==> src/rtl/axi4_stream_pkt_fifo_if.sv <==
// axi4_stream_if: AXI4-Stream bundle with master and slave views.
interface axi4_stream_if #(
    parameter int TDATA_WIDTH = 32,
    parameter int TUSER_WIDTH = 1,
    parameter int TDEST_WIDTH = 1,
    parameter int TID_WIDTH   = 1
);
    logic                     tvalid;
    logic                     tready;
    logic [TDATA_WIDTH-1:0]   tdata;
    logic [TDATA_WIDTH/8-1:0] tkeep;
    logic                     tlast;
    logic [TUSER_WIDTH-1:0]   tuser;
    logic [TDEST_WIDTH-1:0]   tdest;
    logic [TID_WIDTH-1:0]     tid;
    modport master (output tvalid, tdata, tkeep, tlast, tuser, tdest, tid, input tready);
    modport slave  (input tvalid, tdata, tkeep, tlast, tuser, tdest, tid, output tready);
endinterface

==> src/rtl/axi4_stream_pkt_fifo.sv <==
// axi4_stream_pkt_fifo: AXI4-Stream FIFO, cut-through or store-and-forward with packet drop.
module axi4_stream_pkt_fifo #(
    parameter int TDATA_WIDTH  = 32,
    parameter int TUSER_WIDTH  = 1,
    parameter int TDEST_WIDTH  = 1,
    parameter int TID_WIDTH    = 1,
    parameter int WORDS_AMOUNT = 16,
    parameter int STORE_FWD    = 1,
    parameter int DROP_ON_ERR  = 0,
    parameter int AFULL_LVL    = WORDS_AMOUNT - 2,
    parameter int AEMPTY_LVL   = 2,
    parameter int ADDR_WIDTH   = $clog2(WORDS_AMOUNT)
) (
    input  logic                  clk_i,
    input  logic                  rst_n_i,
    axi4_stream_if.slave          pkt_i,
    axi4_stream_if.master         pkt_o,
    output logic                  full_o,
    output logic                  empty_o,
    output logic                  almost_full_o,
    output logic                  almost_empty_o,
    output logic [ADDR_WIDTH:0]   used_words_o,
    output logic [ADDR_WIDTH:0]   pkts_amount_o,
    output logic                  drop_o,
    output logic [15:0]           drop_cnt_o
);
    localparam int W = TDATA_WIDTH + TDATA_WIDTH / 8 + 1 + TUSER_WIDTH + TDEST_WIDTH + TID_WIDTH;
    localparam logic [ADDR_WIDTH:0] ONE    = (ADDR_WIDTH + 1)'(1);
    localparam logic [ADDR_WIDTH:0] DEPTH  = (ADDR_WIDTH + 1)'(WORDS_AMOUNT);
    localparam logic [ADDR_WIDTH:0] AFULL  = (ADDR_WIDTH + 1)'(AFULL_LVL);
    localparam logic [ADDR_WIDTH:0] AEMPTY = (ADDR_WIDTH + 1)'(AEMPTY_LVL);

    typedef enum logic {ACCEPT, DROP} state_t;
    state_t st_q, st_d;

    logic [W-1:0]        mem_q [WORDS_AMOUNT];
    logic [W-1:0]        ram_q, out_q, out_d, wdat;
    logic [ADDR_WIDTH:0] wr_q, wr_d, cmt_q, cmt_d, rd_q, rd_d, fe_q, fe_d, pkts_q, pkts_d;
    logic [ADDR_WIDTH:0] occ, lim;
    logic [15:0]         dcnt_q, dcnt_d;
    logic                ram_vld_q, ram_vld_d, out_vld_q, out_vld_d;
    logic                full, wr_en, commit, drop, err, pop, mv, ren, rd_last;

    // rd_q advances on consumption, so words still in the output stage keep their RAM slot
    assign occ     = wr_q - rd_q;
    assign full    = occ == DEPTH;
    assign lim     = STORE_FWD != 0 ? cmt_q : wr_q;
    assign err     = DROP_ON_ERR != 0 && pkt_i.tuser[0];
    assign wdat    = {pkt_i.tdata, pkt_i.tkeep, pkt_i.tlast, pkt_i.tuser, pkt_i.tdest, pkt_i.tid};
    assign pop     = out_vld_q && pkt_o.tready;
    assign mv      = ram_vld_q && (!out_vld_q || pop);
    assign ren     = fe_q != lim && (!ram_vld_q || mv);
    assign rd_last = pop && pkt_o.tlast;

    always_comb begin
        st_d   = st_q;
        wr_d   = wr_q;
        cmt_d  = cmt_q;
        wr_en  = 1'b0;
        commit = 1'b0;
        drop   = 1'b0;
        if (STORE_FWD == 0) begin
            wr_en  = pkt_i.tvalid && !full;
            wr_d   = wr_en ? wr_q + ONE : wr_q;
            commit = wr_en && pkt_i.tlast;
            cmt_d  = wr_d;
        end else if (st_q == ACCEPT) begin
            if (pkt_i.tvalid && full) begin
                wr_d = cmt_q;
                drop = pkt_i.tlast;
                st_d = pkt_i.tlast ? ACCEPT : DROP;
            end else if (pkt_i.tvalid) begin
                wr_en  = 1'b1;
                commit = pkt_i.tlast && !err;
                drop   = pkt_i.tlast && err;
                wr_d   = drop ? cmt_q : wr_q + ONE;
                cmt_d  = commit ? wr_q + ONE : cmt_q;
            end
        end else if (pkt_i.tvalid && pkt_i.tlast) begin
            drop = 1'b1;
            st_d = ACCEPT;
        end
    end

    always_comb begin
        fe_d      = ren ? fe_q + ONE : fe_q;
        rd_d      = pop ? rd_q + ONE : rd_q;
        ram_vld_d = ren || (ram_vld_q && !mv);
        out_vld_d = mv || (out_vld_q && !pop);
        out_d     = mv ? ram_q : out_q;
        pkts_d    = (commit && !rd_last) ? pkts_q + ONE : (!commit && rd_last) ? pkts_q - ONE : pkts_q;
        dcnt_d    = (drop && dcnt_q != 16'hFFFF) ? dcnt_q + 16'd1 : dcnt_q;
    end

    always_ff @(posedge clk_i) begin
        if (wr_en) mem_q[wr_q[ADDR_WIDTH-1:0]] <= wdat;
        if (ren) ram_q <= mem_q[fe_q[ADDR_WIDTH-1:0]];
    end

    always_ff @(posedge clk_i or negedge rst_n_i) begin
        if (!rst_n_i) begin
            st_q      <= ACCEPT;
            wr_q      <= '0;
            cmt_q     <= '0;
            rd_q      <= '0;
            fe_q      <= '0;
            pkts_q    <= '0;
            dcnt_q    <= '0;
            ram_vld_q <= 1'b0;
            out_vld_q <= 1'b0;
            out_q     <= '0;
        end else begin
            st_q      <= st_d;
            wr_q      <= wr_d;
            cmt_q     <= cmt_d;
            rd_q      <= rd_d;
            fe_q      <= fe_d;
            pkts_q    <= pkts_d;
            dcnt_q    <= dcnt_d;
            ram_vld_q <= ram_vld_d;
            out_vld_q <= out_vld_d;
            out_q     <= out_d;
        end
    end

    assign pkt_i.tready   = STORE_FWD != 0 ? 1'b1 : !full;
    assign pkt_o.tvalid   = out_vld_q;
    assign {pkt_o.tdata, pkt_o.tkeep, pkt_o.tlast, pkt_o.tuser, pkt_o.tdest, pkt_o.tid} = out_q;
    assign full_o         = full;
    assign empty_o        = !out_vld_q;
    assign almost_full_o  = occ >= AFULL;
    assign almost_empty_o = occ <= AEMPTY;
    assign used_words_o   = occ;
    assign pkts_amount_o  = pkts_q;
    assign drop_o         = drop;
    assign drop_cnt_o     = dcnt_q;
endmodule

==> src/flat_wrapper.sv <==
// flat-port wrapper written by rule: the top's interface ports become plain ports
module axi4_stream_pkt_fifo_flat 
#(
    parameter int TDATA_WIDTH  = 32,
    parameter int TUSER_WIDTH  = 1,
    parameter int TDEST_WIDTH  = 1,
    parameter int TID_WIDTH    = 1,
    parameter int WORDS_AMOUNT = 16,
    parameter int STORE_FWD    = 1,
    parameter int DROP_ON_ERR  = 0,
    parameter int AFULL_LVL    = WORDS_AMOUNT - 2,
    parameter int AEMPTY_LVL   = 2,
    parameter int ADDR_WIDTH   = $clog2(WORDS_AMOUNT)
)
  (clk_i, rst_n_i, full_o, empty_o, almost_full_o, almost_empty_o, used_words_o, pkts_amount_o, drop_o, drop_cnt_o, pkt_i_tvalid, pkt_i_tdata, pkt_i_tkeep, pkt_i_tlast, pkt_i_tuser, pkt_i_tdest, pkt_i_tid, pkt_i_tready, pkt_o_tvalid, pkt_o_tdata, pkt_o_tkeep, pkt_o_tlast, pkt_o_tuser, pkt_o_tdest, pkt_o_tid, pkt_o_tready);
  axi4_stream_if #(.TDATA_WIDTH(TDATA_WIDTH), .TUSER_WIDTH(TUSER_WIDTH), .TDEST_WIDTH(TDEST_WIDTH), .TID_WIDTH(TID_WIDTH)) pkt_i_i ();
  axi4_stream_if #(.TDATA_WIDTH(TDATA_WIDTH), .TUSER_WIDTH(TUSER_WIDTH), .TDEST_WIDTH(TDEST_WIDTH), .TID_WIDTH(TID_WIDTH)) pkt_o_i ();
  input  logic clk_i;
  input  logic rst_n_i;
  output logic full_o;
  output logic empty_o;
  output logic almost_full_o;
  output logic almost_empty_o;
  output logic [ADDR_WIDTH:0] used_words_o;
  output logic [ADDR_WIDTH:0] pkts_amount_o;
  output logic drop_o;
  output logic [15:0] drop_cnt_o;
  input wire logic [$bits(pkt_i_i.tvalid)-1:0] pkt_i_tvalid;
  input wire logic [$bits(pkt_i_i.tdata)-1:0] pkt_i_tdata;
  input wire logic [$bits(pkt_i_i.tkeep)-1:0] pkt_i_tkeep;
  input wire logic [$bits(pkt_i_i.tlast)-1:0] pkt_i_tlast;
  input wire logic [$bits(pkt_i_i.tuser)-1:0] pkt_i_tuser;
  input wire logic [$bits(pkt_i_i.tdest)-1:0] pkt_i_tdest;
  input wire logic [$bits(pkt_i_i.tid)-1:0] pkt_i_tid;
  output wire logic [$bits(pkt_i_i.tready)-1:0] pkt_i_tready;
  output wire logic [$bits(pkt_o_i.tvalid)-1:0] pkt_o_tvalid;
  output wire logic [$bits(pkt_o_i.tdata)-1:0] pkt_o_tdata;
  output wire logic [$bits(pkt_o_i.tkeep)-1:0] pkt_o_tkeep;
  output wire logic [$bits(pkt_o_i.tlast)-1:0] pkt_o_tlast;
  output wire logic [$bits(pkt_o_i.tuser)-1:0] pkt_o_tuser;
  output wire logic [$bits(pkt_o_i.tdest)-1:0] pkt_o_tdest;
  output wire logic [$bits(pkt_o_i.tid)-1:0] pkt_o_tid;
  input wire logic [$bits(pkt_o_i.tready)-1:0] pkt_o_tready;
  assign pkt_i_i.tvalid = pkt_i_tvalid;
  assign pkt_i_i.tdata = pkt_i_tdata;
  assign pkt_i_i.tkeep = pkt_i_tkeep;
  assign pkt_i_i.tlast = pkt_i_tlast;
  assign pkt_i_i.tuser = pkt_i_tuser;
  assign pkt_i_i.tdest = pkt_i_tdest;
  assign pkt_i_i.tid = pkt_i_tid;
  assign pkt_i_tready = pkt_i_i.tready;
  assign pkt_o_tvalid = pkt_o_i.tvalid;
  assign pkt_o_tdata = pkt_o_i.tdata;
  assign pkt_o_tkeep = pkt_o_i.tkeep;
  assign pkt_o_tlast = pkt_o_i.tlast;
  assign pkt_o_tuser = pkt_o_i.tuser;
  assign pkt_o_tdest = pkt_o_i.tdest;
  assign pkt_o_tid = pkt_o_i.tid;
  assign pkt_o_i.tready = pkt_o_tready;
  axi4_stream_pkt_fifo #(.TDATA_WIDTH(TDATA_WIDTH), .TUSER_WIDTH(TUSER_WIDTH), .TDEST_WIDTH(TDEST_WIDTH), .TID_WIDTH(TID_WIDTH), .WORDS_AMOUNT(WORDS_AMOUNT), .STORE_FWD(STORE_FWD), .DROP_ON_ERR(DROP_ON_ERR), .AFULL_LVL(AFULL_LVL), .AEMPTY_LVL(AEMPTY_LVL), .ADDR_WIDTH(ADDR_WIDTH)) u_core (.clk_i(clk_i), .rst_n_i(rst_n_i), .pkt_i(pkt_i_i), .pkt_o(pkt_o_i), .full_o(full_o), .empty_o(empty_o), .almost_full_o(almost_full_o), .almost_empty_o(almost_empty_o), .used_words_o(used_words_o), .pkts_amount_o(pkts_amount_o), .drop_o(drop_o), .drop_cnt_o(drop_cnt_o));
endmodule
==> config.mk <==
export PLATFORM = ihp-sg13g2
export DESIGN_NAME = axi4_stream_pkt_fifo_flat
export DESIGN_NICKNAME = d
export VERILOG_FILES = /design/src/rtl/axi4_stream_pkt_fifo_if.sv /design/src/rtl/axi4_stream_pkt_fifo.sv /design/src/flat_wrapper.sv
export SDC_FILE = /design/constraint.sdc
export NUM_CORES = 1
export LEC_CHECK = 0
export ABC_AREA = 1
export CAP_MARGIN = 10
export CORE_MARGIN = 22
export CORE_UTILIZATION = 51
export CTS_CLUSTER_DIAMETER = 120
export DETAILED_ROUTE_END_ITERATION = 8
export DONT_BUFFER_PORTS = 1
export PLACE_DENSITY = 0.68
export SETUP_SLACK_MARGIN = 0.05
export SYNTH_ARGS = -nofsm -noshare
export SYNTH_HDL_FRONTEND = slang
export SYNTH_SLANG_ARGS = --single-unit
==> constraint.sdc <==
create_clock -name clk_i -period 4.2 [get_ports clk_i]
set_clock_uncertainty 0.05 [all_clocks]
set_input_delay 0.21 -clock clk_i [delete_from_list [all_inputs] [get_ports clk_i]]
set_output_delay 0.21 -clock clk_i [all_outputs]
set_load 0.01 [all_outputs]
## After elaboration in Yosys (flattened, before gate mapping)

Memories as Yosys holds them, arrays and structs flattened. A register that Yosys moved wholly into a read port is not among the register bits.
Cells that the tools add are included.
W data, S select, Z words.

- Divide/modulo/power cells: 0
- Reduce and logical (&&, ||, !) cells: 25
- Mux-type cells: 19
- Eq/ne operators: 3
- Shift-type cells: 0
- $add $sub $neg: 7
- Multipliers: 0
- Bitwise gates (word level): 2
- Magnitude comparators: 2

Operators with widths:

| cell | count |
|---|---|
| $add A5 B1 Y5 const B | 4 |
| $mux W5 | 4 |
| $add A16 B1 Y16 const B | 1 |
| $ne A16 B16 Y1 const B | 1 |
| $mux W1 | 15 |
| $logic_and A1 B1 Y1 | 11 |
| $logic_not A1 Y1 | 6 |
| $eq A5 B5 Y1 const B | 1 |
| $ge A5 B4 Y1 const B | 1 |
| $le A5 B2 Y1 const B | 1 |
| $ne A5 B5 Y1 | 1 |
| $sub A5 B1 Y5 const B | 1 |
| $sub A5 B5 Y5 | 1 |
| $logic_or A1 B1 Y1 | 4 |
| $reduce_and A4 Y1 | 1 |
| $reduce_bool A2 Y1 | 2 |
| $not A1 Y1 | 2 |
| $reduce_and A2 Y1 | 1 |

- Word-level logic and storage cells: 69
- Bits in registers: 84
- Output and inout port bits: 73
- Input bits: 44
- Bits in read-only memories: 0
- Latch bits: 0
- Memories: 1
- Memory bits (writable): 640

Memory list:

| memory | depth | width | read ports | clocked after memory_dff | wr ports | line | source |
|---|---|---|---|---|---|---|---|
| u_core.mem_q | 16 | 40 | 1 | 1 | 1 | axi4_stream_pkt_fifo.sv:36 | `logic [W-1:0] mem_q [WORDS_AMOUNT];` |

## Depth between registers and ports, before layout

Gate-level depths: netlist of the first run.

- Word-level depth: 9
- Depth in mapped cells: 24
- Gate-level depth less buffers: 20

## Least setup slack after synthesis of the first run

OpenSTA, ideal clock, no wires.

- Kind: reg2reg
- Start point: register u_core.wr_q[0]
- End point: register u_core.pkts_q[3], in the netlist u_core.pkts_amount_o[3]
- Path buffers: 4
- Library setup time: 0.117 ns
- Cell stages (with the launch flop): 23
- Slack: 2.464 ns
- Clock period less this slack: 1.736 ns
- Data arrival time: 1.570 ns
- Required time: 4.033 ns
- Cell sequence: dfrbpq_1 buf_8 inv_8 nand2_2 a21oi_2 nor2b_2 nor2b_2 nand2_2 nand3_1 nand2_2 nand2_2 buf_8 nand3_1 buf_4 nor2_2 inv_4 nand2_2 o21ai_1 buf_4 o21ai_1 xnor2_1 nand2_1 nand2_1

- Longest elaborated chain between the ends: 8
- Elaborated cells on any way between the ends: 10
- Classes of those cells: add/sub: 1; eq/ne: 1; mux: 3; reduce/logical: 5

RTL lines:

| item | line | source |
|---|---|---|
| start, declared | axi4_stream_pkt_fifo.sv:38 | `logic [ADDR_WIDTH:0] wr_q, wr_d, cmt_q, cmt_d, rd_q, rd_d, fe_q, fe_d, pkts_q, pkts_d;` |
| start signal, assigned | axi4_stream_pkt_fifo.sv:114 | `wr_q <= wr_d;` |
| $sub A5 B5 Y5 (*) | axi4_stream_pkt_fifo.sv:45 | `assign occ = wr_q - rd_q;` |
| named net used_words_o[4] | flat_wrapper.sv:24 | `output logic [ADDR_WIDTH:0] used_words_o;` |
| $eq A5 B5 Y1 (*) | axi4_stream_pkt_fifo.sv:46 | `assign full = occ == DEPTH;` |
| $logic_and A1 B1 Y1 (*) | axi4_stream_pkt_fifo.sv:68 | `if (pkt_i.tvalid && full) begin` |
| $mux W1 (*) | axi4_stream_pkt_fifo.sv:68 |  |
| $mux W1 (*) | axi4_stream_pkt_fifo.sv:67 | `end else if (st_q == ACCEPT) begin` |
| $logic_not A1 Y1 | axi4_stream_pkt_fifo.sv:91 | `pkts_d = (commit && !rd_last) ? pkts_q + ONE : (!commit && rd_last) ? pkts_q - ONE : pkts_q;` |
| $logic_and A1 B1 Y1 | axi4_stream_pkt_fifo.sv:91 |  |
| $reduce_bool A2 Y1 (no source line) | -- |  |
| end signal, assigned | axi4_stream_pkt_fifo.sv:118 | `pkts_q <= pkts_d;` |
| end, declared | axi4_stream_pkt_fifo.sv:38 |  |

The timed path passes the listed nets; every way through them passes the cells marked *.
A chain may end at the register's enable or synchronous reset.

## Worst setup path in the final report of the first run

- Start point: register u_core.wr_q[2]
- End point: memory u_core.mem_q[14][29] in the netlist's numbering

- Longest elaborated chain between the ends: 7

RTL lines:

| item | line | source |
|---|---|---|
| $sub A5 B5 Y5 | axi4_stream_pkt_fifo.sv:45 |  |
| named net used_words_o[4] | flat_wrapper.sv:24 |  |
| $eq A5 B5 Y1 | axi4_stream_pkt_fifo.sv:46 |  |
| $logic_and A1 B1 Y1 | axi4_stream_pkt_fifo.sv:68 |  |
| $mux W1 | axi4_stream_pkt_fifo.sv:68 |  |
| $mux W1 | axi4_stream_pkt_fifo.sv:67 |  |
| $mux W1 | axi4_stream_pkt_fifo.sv:96 | `if (wr_en) mem_q[wr_q[ADDR_WIDTH-1:0]] <= wdat;` |
| $mux W1 (implied by the code) | axi4_stream_pkt_fifo.sv:96 |  |
| end, declared | axi4_stream_pkt_fifo.sv:36 |  |

The timed path passes the listed nets, and every way through them passes these cells.

==> flow_summary.toml, run 1 <==
[worst_hold_path]
hold_path_class = "in2async"

[critical_path]
critPathMaxFanout = 8
cp.buffers_inverters = 3
crit_arrival_ns = 2.87
slowest_stage = "nand2_1"
critPathTopFamily = "simple AND/OR/NAND/NOR gates"
critPathCaptureType = "register"
crit_top_cell = "nand2_1"
critPathMaxStageDelay_ns = 0.34
cp_data_required_time_ns = 4.36
criticalPathCategory = "reg2reg"
startpoint_type = "register"
crit_chain = "xnor2_1, nor2b_2, nor2b_2, nand2_2, nand2_1, nand2_1, nand2_2, nand2_2, nand2_1, nor3_2, nand2_1, buf_1, buf_1, buf_1, o21ai_1"

[global_routing]
grt_max_degree = 76
grt_pass1_wl_mm = 208
antenna_found_initial = 1
grt_pass1_vias = 28400
globalRoute.totalOverflow = 0
grt_usage_pct = 11.2

[cts]
clkSlewWorstSetupHoldPaths_ns = 0.03
postCtsSetupRepairBufs = 0
clk_latency_ns = 0.36
cts_buffers = 113
cts_sinks = 764
h-tree-depth = 4
cts_buffer_depth = 3
root_buffer = "buf_16"
cts_tree = "done"

[floorplanning]
dieArea_mm2 = 0.158
rows = 93
coreArea_mm2 = 0.124
tapCellCount = 0
die_h_um = 397
start_util_pct = 51.3
ioPinCount = 117
die_x_um = 397

[power]
powerDensity_mw_per_mm2 = 376
irDropWorstVdd_uv = 17600
finalPower_mw = 28.0
leakage_nw = 3530

[logic_synthesis]
synth_cell_types = 34
ys_ff_latch = 764
syn_inst = 3761
avgSynthCellArea_um2 = 16.9
syn_area_mm2 = 0.0637
synth_area_leader_cell = "dfrbpq_1"
ys_seq_area_share_pct = 58.8
ys.warnings.count = 1
synth_top_area_share_pct = 58.8
synth.area.top_cells = "dfrbpq_1 59%, o21ai_1 12%, nand2_1 9.3%, nand3_1 3.5%, nand2b_1 2.7%"

[drt]
drt_iter0_markers = 1574
vias = 28400
dr_wl_metal3_mm = 63.8
dr.pass1.iters = 5
ant_nets = 0
wl_mm = 139
wl_metal2_mm = 70.0
route.metal4.wl_mm = 5.50
viasPerCell = 6.00
drc = 0
wl_per_cell_um = 29.5

[finish]
final_cell_area_mm2 = 0.0744
area_delta_synth_final_pct = 16.9
antenna_cells = 0
drive_gt1_share_pct = 3.21
nNetsFinal = 4779
fillCellCount = 6464

[sta]
setup_viol = 0
hold_slack_ns = -0.0494
timing.fmax_ghz = 0.368
fin_crit_ns = 2.72
rsz0062_at_grt = "false"
hold_viol = 19
slew_headroom_pct = 77.4
slew_violations = 0
worstMarginPinSlew_ns = 0.565
fin_tns_setup_ns = 0
drv_fanout = 1
post-route-period-util_pct = 64.7

[placement]
dp_hpwl_mm = 105
dpl-instance-area_mm2 = 0.0687
port_buffers = 0
gp_congestion = 0.530

[flow_run]
cap_violations = 0

[status]
violations = "hold timing, fanout limit"
status = "finished with violations"
[synthesized netlist by cell type]
cell type and instances:
a21o_1 4, a21oi_1 116, a21oi_2 1, a221oi_1 73
a22oi_1 65, and2_1 13, and3_1 1, buf_1 178
buf_2 37, buf_4 114, buf_8 4, dfrbpq_1 764
inv_1 139, inv_2 2, inv_4 3, inv_8 2
mux2_1 2, nand2_1 813, nand2_2 10, nand2b_1 193
nand3_1 243, nand3b_1 1, nand4_1 1, nor2_1 80
nor2_2 6, nor2b_1 22, nor2b_2 5, nor3_1 8
nor3_2 4, nor4_1 1, o21ai_1 820, tiehi 1
xnor2_1 28, xor2_1 7
[final timing paths]
kind                                          start              endpoint  slack, ns  cells after the start
worst max-delay path                 u_core.wr_q[2]  u_core.mem_q[14][29]       1.48                     15
worst min-delay path                        rst_n_i      u_core.out_q[26]      -0.05                      0
min in group clk_i                   pkt_i_tdata[2]  u_core.mem_q[12][10]       0.04                      2
worst min register to register  u_core.mem_q[9][17]   u_core.mem_q[9][17]       0.23                      2
worst max register to register       u_core.wr_q[2]  u_core.mem_q[14][29]       1.48                     15
max in group asynchronous                   rst_n_i      u_core.out_q[22]       3.41                      2
[power breakdown]
part	total [mW]	internal [mW]	switching [mW]
Clock	6.02	3.91	2.11
Sequential	15.3	14.1	1.17
Combinational	6.69	2.39	4.30
Total	28.0	20.4	7.58
[worst register-to-register path, stage by stage, from the launching register on]
cell      delay (ns)
dfrbpq_1        0.29
xnor2_1         0.16
nor2b_2         0.15
nor2b_2         0.04
nand2_2         0.03
nand2_1         0.04
nand2_1         0.04
nand2_2         0.11
nand2_2         0.10
nand2_1         0.23
nor3_2          0.19
nand2_1         0.35
buf_1           0.27
buf_1           0.22
buf_1           0.18
o21ai_1         0.12
[registers in the layout, indices dropped and copies added (netlist names)]
register / flops
u_core.ram_q: 40
u_core.drop_cnt_o: 16
u_core.ram_vld_q: 1
u_core.out_q: 40
u_core.cmt_q: 5
u_core.mem_q: 640
u_core.rd_q: 5
u_core.fe_q: 5
u_core.pkt_o.tvalid: 1
u_core.wr_q: 5
u_core.pkts_amount_o: 5
u_core.st_q: 1
[cell type report]
cell class                 instances  area [µm²]  area share (%)
timing repair buffer             512        4040            5.43
inverter                         146         840            1.13
tie                              681        4940            6.64
multi-input combinational       2517       22000            29.6
clock inverter                     1        10.9          0.0146
clock buffer                     113        5130            6.89
sequential                       764       37400            50.3
[kinds of logic (layout without fill, tap and decap cells)]
logic type	Yosys count	in the layout	synth area share, %
other	1	681	0.0114
XOR/XNOR	35	35	0.798
AND/OR/NAND/NOR	1401	1401	17.5
flip-flops	764	764	58.8
buffers and inverters	479	772	6.62
multiplexers	2	2	0.0570
AO/OA/AOI/OAI	1079	1079	16.2
[placed cells by master (no fill, tap or decap), drive strengths merged]
cell and instances:
nand2 823, o21ai 820, dfrbpq 764, tiehi 681
buf 591, nand3 243, nand2b 193, inv 147
a21oi 117, nor2 86, a221oi 73, a22oi 65
dlygate4sd3 34, xnor2 28, nor2b 27, and2 13
nor3 12, xor2 7, a21o 4, mux2 2
nor4 1, nand4 1, and3 1, nand3b 1
[timing repair]
item | in CTS | in global routing
gates resized for setup | 0 | 0
hold buffers | 32 | 2
endpoints found under the hold margin | 75 | 7
[routing by layer]
metal / up-vias / track usage, % / share of wire [%]
Metal2: 13100 / 26.8 / 50
Metal5: - / 0.0384 / 0.11
Metal1: 14500 / - / -
Metal4: 11 / 0.233 / 3.9
Metal3: 740 / 18.6 / 46
[through the flow]
step	hold WS (ns)	instances	setup WS [ns]	util, %
2_1_floorplan	0.215	4441	2.46	-
6_report	-0.0494	4734	1.48	59.9
3_5_place_dp	0.229	4585	1.59	55.3
3_3_place_gp	0.224	4585	1.63	55.3
5_1_grt	0.0101	4734	1.23	59.9
4_1_cts	0.000363	4731	1.57	59.9
Note: power is estimated with default switching activity, not from simulation.
==> run 2: changes to the inputs <==
==> constraint.sdc (replaced) <==
create_clock -name clk_i -period 2.8 [get_ports clk_i]
set_clock_uncertainty 0.05 [all_clocks]
set_input_delay 0.14 -clock clk_i [delete_from_list [all_inputs] [get_ports clk_i]]
set_output_delay 0.14 -clock clk_i [all_outputs]
set_load 0.01 [all_outputs]
==> run 2 against run 1 <==
The flow still finishes with violations (hold timing, fanout limit). Cell count is 1.1% higher. Largest power group unchanged. Largest cell class unchanged. Utilization is 0.50 points higher. Cell area is 0.83% higher. Setup slack worse by 1.2 ns. Sequential power is 50% higher. Clock power is 50% higher. Maximum frequency is 9.8% higher. First-iteration DRC count is 3.8% higher. Global-route usage is 0.065 points lower. Critical path type unchanged. Count of clock-buffer cells in the layout stayed put. Register-to-register slack worse by 1.2 ns. Critical path depth is 1 lower.
==> flow_summary.toml, run 2 (same netlist as run 1, synthesis figures left out) <==
[global_routing]
grt_pass1_vias = 28300
globalRoute.totalOverflow = 0
grt_pass1_wl_mm = 207
grt_max_degree = 66
antenna_found_initial = 4
grt_usage_pct = 11.2

[placement]
dp_hpwl_mm = 104
gp_congestion = 0.532
port_buffers = 0
dpl-instance-area_mm2 = 0.0692

[power]
leakage_nw = 3530
finalPower_mw = 42.0
powerDensity_mw_per_mm2 = 559
irDropWorstVdd_uv = 13700

[critical_path]
critPathTopFamily = "simple AND/OR/NAND/NOR gates"
crit_chain = "xnor2_1, nor2b_2, nor2b_2, nand2_2, nand2_1, nand2_1, nand2_2, nand2_2, nand2_1, nor3_2, nand2_1, buf_1, buf_1, o21ai_1"
criticalPathCategory = "reg2reg"
critPathCaptureType = "register"
cp.buffers_inverters = 2
timing.rr.start = "u_core.wr_q[2]"
crit_top_cell = "nand2_1"
rrSetupSlack_ns = 0.33
critPathMaxStageDelay_ns = 0.32
startpoint_type = "register"
slowest_stage = "buf_1"
cp_data_required_time_ns = 2.96
crit_arrival_ns = 2.63
critPathMaxFanout = 8
reg2reg_to = "u_core.mem_q[6][37]"
reg2reg_depth = 14

[drt]
vias = 28700
ant_nets = 0
drt_iter0_markers = 1634
wl_mm = 139
wl_per_cell_um = 29.0
viasPerCell = 6.00
drc = 0
route.metal4.wl_mm = 6.12
wl_metal2_mm = 69.5
dr.pass1.iters = 5
dr_wl_metal3_mm = 63.1
highest_layer = "Metal5"

[finish]
drive_gt1_share_pct = 4.18
final_common_cell = "o21ai_1"
final_cell_mix = "820 x o21ai_1, 813 x nand2_1, 764 x dfrbpq_1, 681 x tiehi, 472 x buf_1"
largest_reg_flops = 640
fillCellCount = 6346
nNetsFinal = 4833
final_cell_area_mm2 = 0.0750
antenna_cells = 0
finalCoreUtilization_pct = 60.4
area_delta_synth_final_pct = 17.8

[floorplanning]
dieArea_mm2 = 0.158
start_util_pct = 51.3
tapCellCount = 0
die_x_um = 397
rows = 93
die_h_um = 397
ioPinCount = 117
coreArea_mm2 = 0.124

[cts]
cts_tree = "done"
cts_buffer_depth = 3
cts_hold_buf = 41
postCtsSetupRepairBufs = 0
h-tree-depth = 4
root_buffer = "buf_16"
clk_latency_ns = 0.36
cts_buffers = 113
cts_resized = 0
cts_sinks = 764
clkSlewWorstSetupHoldPaths_ns = 0.02

[worst_hold_path]
hold_path_class = "in2async"

[flow_run]
cap_violations = 0

[sta]
setup_viol = 0
worstMarginPinSlew_ns = 0.507
rsz0062_at_grt = "false"
post-route-period-util_pct = 88.3
timing.fmax_ghz = 0.404
drv_fanout = 1
fin_crit_ns = 2.47
fin_tns_setup_ns = 0
hold_viol = 64
hold_slack_ns = -0.0597
slew_headroom_pct = 79.8
slew_violations = 0

[status]
violations = "hold timing, fanout limit"
status = "finished with violations"
## run 2: cell types whose count changed in the layout (fill, tap and decap cells not counted)
cell           previous run  this run
buf_2                     4        40
dlygate4sd3_1            34        41
buf_4                     1        12
buf_8                     0         1
buf_1                   473       472
## run 2: worst max-delay path by stage
stage / from / end / slack [ns] / cells past startpoint
floorplan: u_core.wr_q[0] / u_core.pkts_amount_o[3] / 1.06 / 22
global placement: u_core.wr_q[2] / u_core.mem_q[6][35] / 0.40 / 14
detailed placement: u_core.wr_q[2] / u_core.mem_q[6][20] / 0.37 / 14
CTS: u_core.wr_q[2] / u_core.mem_q[6][20] / 0.33 / 14
global route: u_core.wr_q[2] / u_core.mem_q[6][20] / 0.07 / 14
finish: u_core.wr_q[2] / u_core.mem_q[6][37] / 0.33 / 14
## run 2: power by group
group	total (mW)	internal, mW	switching [mW]
Clock	9.02	5.86	3.16
Sequential	22.9	21.2	1.75
Combinational	10.0	3.66	6.37
Total	42.0	30.7	11.3
## run 2: routing by layer
metal / track usage (%) / vias up
Metal1: - / 14600
Metal2: 26.7 / 13300
Metal3: 18.4 / 811
Metal4: 0.378 / 20
Metal5: 0 / -
## run 2: layout make-up
type	count	area, µm²	area share, %
tie cells	681	4940	6.59
flip-flops and latches	764	37400	49.9
clock inverters	1	10.9	0.0145
multi-input cells	2517	22000	29.4
inverters	146	840	1.12
clock buffers	113	5130	6.83
repair buffers	566	4660	6.20
## run 2: through the flow
step / setup WS (ns) / cells
floorplan: 1.06 / 4441
detailed placement: 0.371 / 4630
global route: 0.0694 / 4788
global placement: 0.405 / 4630
CTS: 0.329 / 4785
finish: 0.327 / 4788
## run 2: worst reg2reg max path: cells and delay by family (launching register included)
family,cells,stage delay (ns)
simple gates,10,1.14
flops,1,0.30
buf+inv,2,0.55
compound gates,1,0.13
xor+xnor,1,0.15
==> run 3: changes to the inputs <==
--- a/config.mk
+++ b/config.mk
@@ -12,8 +12,9 @@
 export CTS_CLUSTER_DIAMETER = 120
 export DETAILED_ROUTE_END_ITERATION = 8
 export DONT_BUFFER_PORTS = 1
-export PLACE_DENSITY = 0.68
+export PLACE_DENSITY = 0.69
 export SETUP_SLACK_MARGIN = 0.05
+export SKIP_CTS_REPAIR_TIMING = 1
 export SYNTH_ARGS = -nofsm -noshare
 export SYNTH_HDL_FRONTEND = slang
 export SYNTH_SLANG_ARGS = --single-unit
==> run 3 against run 2 <==
The flow still finishes with violations (hold timing, fanout limit). Critical path type unchanged. Critical path depth stayed put. Sequential power barely moved. Clock power increased by 0.7%. Maximum frequency fell by 2.2%. Cell count hardly changed. Largest power group unchanged.
==> flow_summary.toml, run 3 (same netlist as run 1, synthesis figures left out) <==
[global_routing]
grt_usage_pct = 11.1
grt_pass1_vias = 28200
grt_max_degree = 85
globalRoute.totalOverflow = 0
grt_pass1_wl_mm = 206
antenna_found_initial = 3

[critical_path]
startpoint = "u_core.wr_q[2]"
critPathMaxFanout = 8
cp_data_required_time_ns = 2.97
reg2reg_depth = 14
critPathCaptureType = "register"
timing.rr.start = "u_core.wr_q[2]"
crit_arrival_ns = 2.69
criticalPathCategory = "reg2reg"
startpoint_type = "register"

[cts]
cts_tree = "done"
clkSlewWorstSetupHoldPaths_ns = 0.03
cts_sinks = 764
root_buffer = "buf_16"
h-tree-depth = 4
cts_buffers = 113
cts_buffer_depth = 3
clk_latency_ns = 0.35

[sta]
slew_violations = 0
slew_headroom_pct = 77.4
fin_crit_ns = 2.53
hold_viol = 64
post-route-period-util_pct = 90.2
drv_fanout = 2
setup_viol = 0
timing.fmax_ghz = 0.396
fin_tns_setup_ns = 0
hold_slack_ns = -0.105
worstMarginPinSlew_ns = 0.566
rsz0062_at_grt = "false"

[power]
irDropWorstVdd_uv = 27000
switching_share_pct = 26.9
powerDensity_mw_per_mm2 = 560
pwr-share-seq_pct = 54.4
leakage_nw = 3500
p_sw_mw = 11.3
p_int_mw = 30.8
power_frac_comb_pct = 24.1
p_clk_share_pct = 21.6

[drt]
dr.pass1.iters = 5
wl_per_cell_um = 28.8
vias = 28500
wl_mm = 138
viasPerCell = 5.95
drt_iter0_markers = 1488
ant_nets = 0
drc = 0

[floorplanning]
coreArea_mm2 = 0.124
start_util_pct = 51.3
die_x_um = 397
die_h_um = 397
tapCellCount = 0
ioPinCount = 117
rows = 93
dieArea_mm2 = 0.158

[finish]
nNetsFinal = 4832
area_delta_synth_final_pct = 18.1
fillCellCount = 6390
final_cell_area_mm2 = 0.0752
drive_gt1_share_pct = 4.59
final_common_cell = "o21ai_1"
stdcell_count = 4789
final_cell_mix = "820 x o21ai_1, 813 x nand2_1, 764 x dfrbpq_1, 681 x tiehi, 449 x buf_1"
largest_reg_flops = 640

[worst_hold_path]
hold_path_class = "in2async"

[placement]
placed_cells = 4630
dp_hpwl_mm = 104
port_buffers = 0
dpl-instance-area_mm2 = 0.0694
gp_congestion = 0.528

[status]
status = "finished with violations"
violations = "hold timing, fanout limit"

[flow_run]
cap_violations = 0
run 3: final timing paths:
check | slack [ns] | endpoint
worst max-delay path | 0.27 | u_core.mem_q[6][15]
worst min register to register | 0.23 | u_core.mem_q[9][29]
max in group asynchronous | 1.93 | u_core.out_q[35]
worst min-delay path | -0.10 | u_core.fe_q[0]
worst max register to register | 0.27 | u_core.mem_q[6][15]
min in group clk_i | 0.04 | u_core.cmt_q[0]
run 3: cell type report:
type	instances	area (µm²)	share of cell area, %
clock buffers	114	5150	6.84
tie cells	681	4940	6.57
multi-input cells	2517	22000	29.3
inverters	146	840	1.12
repair buffers	565	4820	6.40
flip-flops and latches	764	37400	49.7
clock inverters	1	5.44	0.00724
diodes	1	5.44	0.00724
run 3: through the flow:
| step | utilization, % | setup slack, ns | total power [mW] |
|---|---|---|---|
| after global placement | 55.9 | 0.378 | 32.7 |
| final | 60.6 | 0.273 | 42.1 |
| after CTS | 60.0 | 0.322 | 42.1 |
| after detailed placement | 55.9 | 0.327 | 33.0 |
| after floorplan | - | 1.06 | 29.4 |
| after global routing | 60.6 | 0.118 | 44.1 |
run 3: power groups by stage:
stage | Combinational, mW | Sequential [mW] | Clock [mW]
after floorplan | 7.11 | 22.3 | 0
after global placement | 9.73 | 22.9 | 0
after detailed placement | 9.97 | 23.0 | 0
after CTS | 10.0 | 22.9 | 9.10
after global routing | 11.4 | 23.2 | 9.47
final | 10.1 | 22.9 | 9.08
run 3: worst max-delay path: stages (launching register included):
cell,delay [ns]
dfrbpq_1,0.29
xnor2_1,0.15
nor2b_2,0.14
nor2b_2,0.04
nand2_2,0.03
nand2_1,0.05
nand2_1,0.05
nand2_2,0.12
nand2_2,0.11
nand2_1,0.22
nor3_2,0.21
nand2_1,0.48
buf_2,0.23
buf_2,0.13
o21ai_1,0.09
run 3: layer usage:
layer | global-route usage, % | vias up | wire length [µm]
Metal1 | - | 14600 | -
Metal2 | 26.3 | 13200 | 69400
Metal3 | 18.5 | 727 | 63400
Metal4 | 0.159 | 8 | 4900
Metal5 | 0 | - | 90
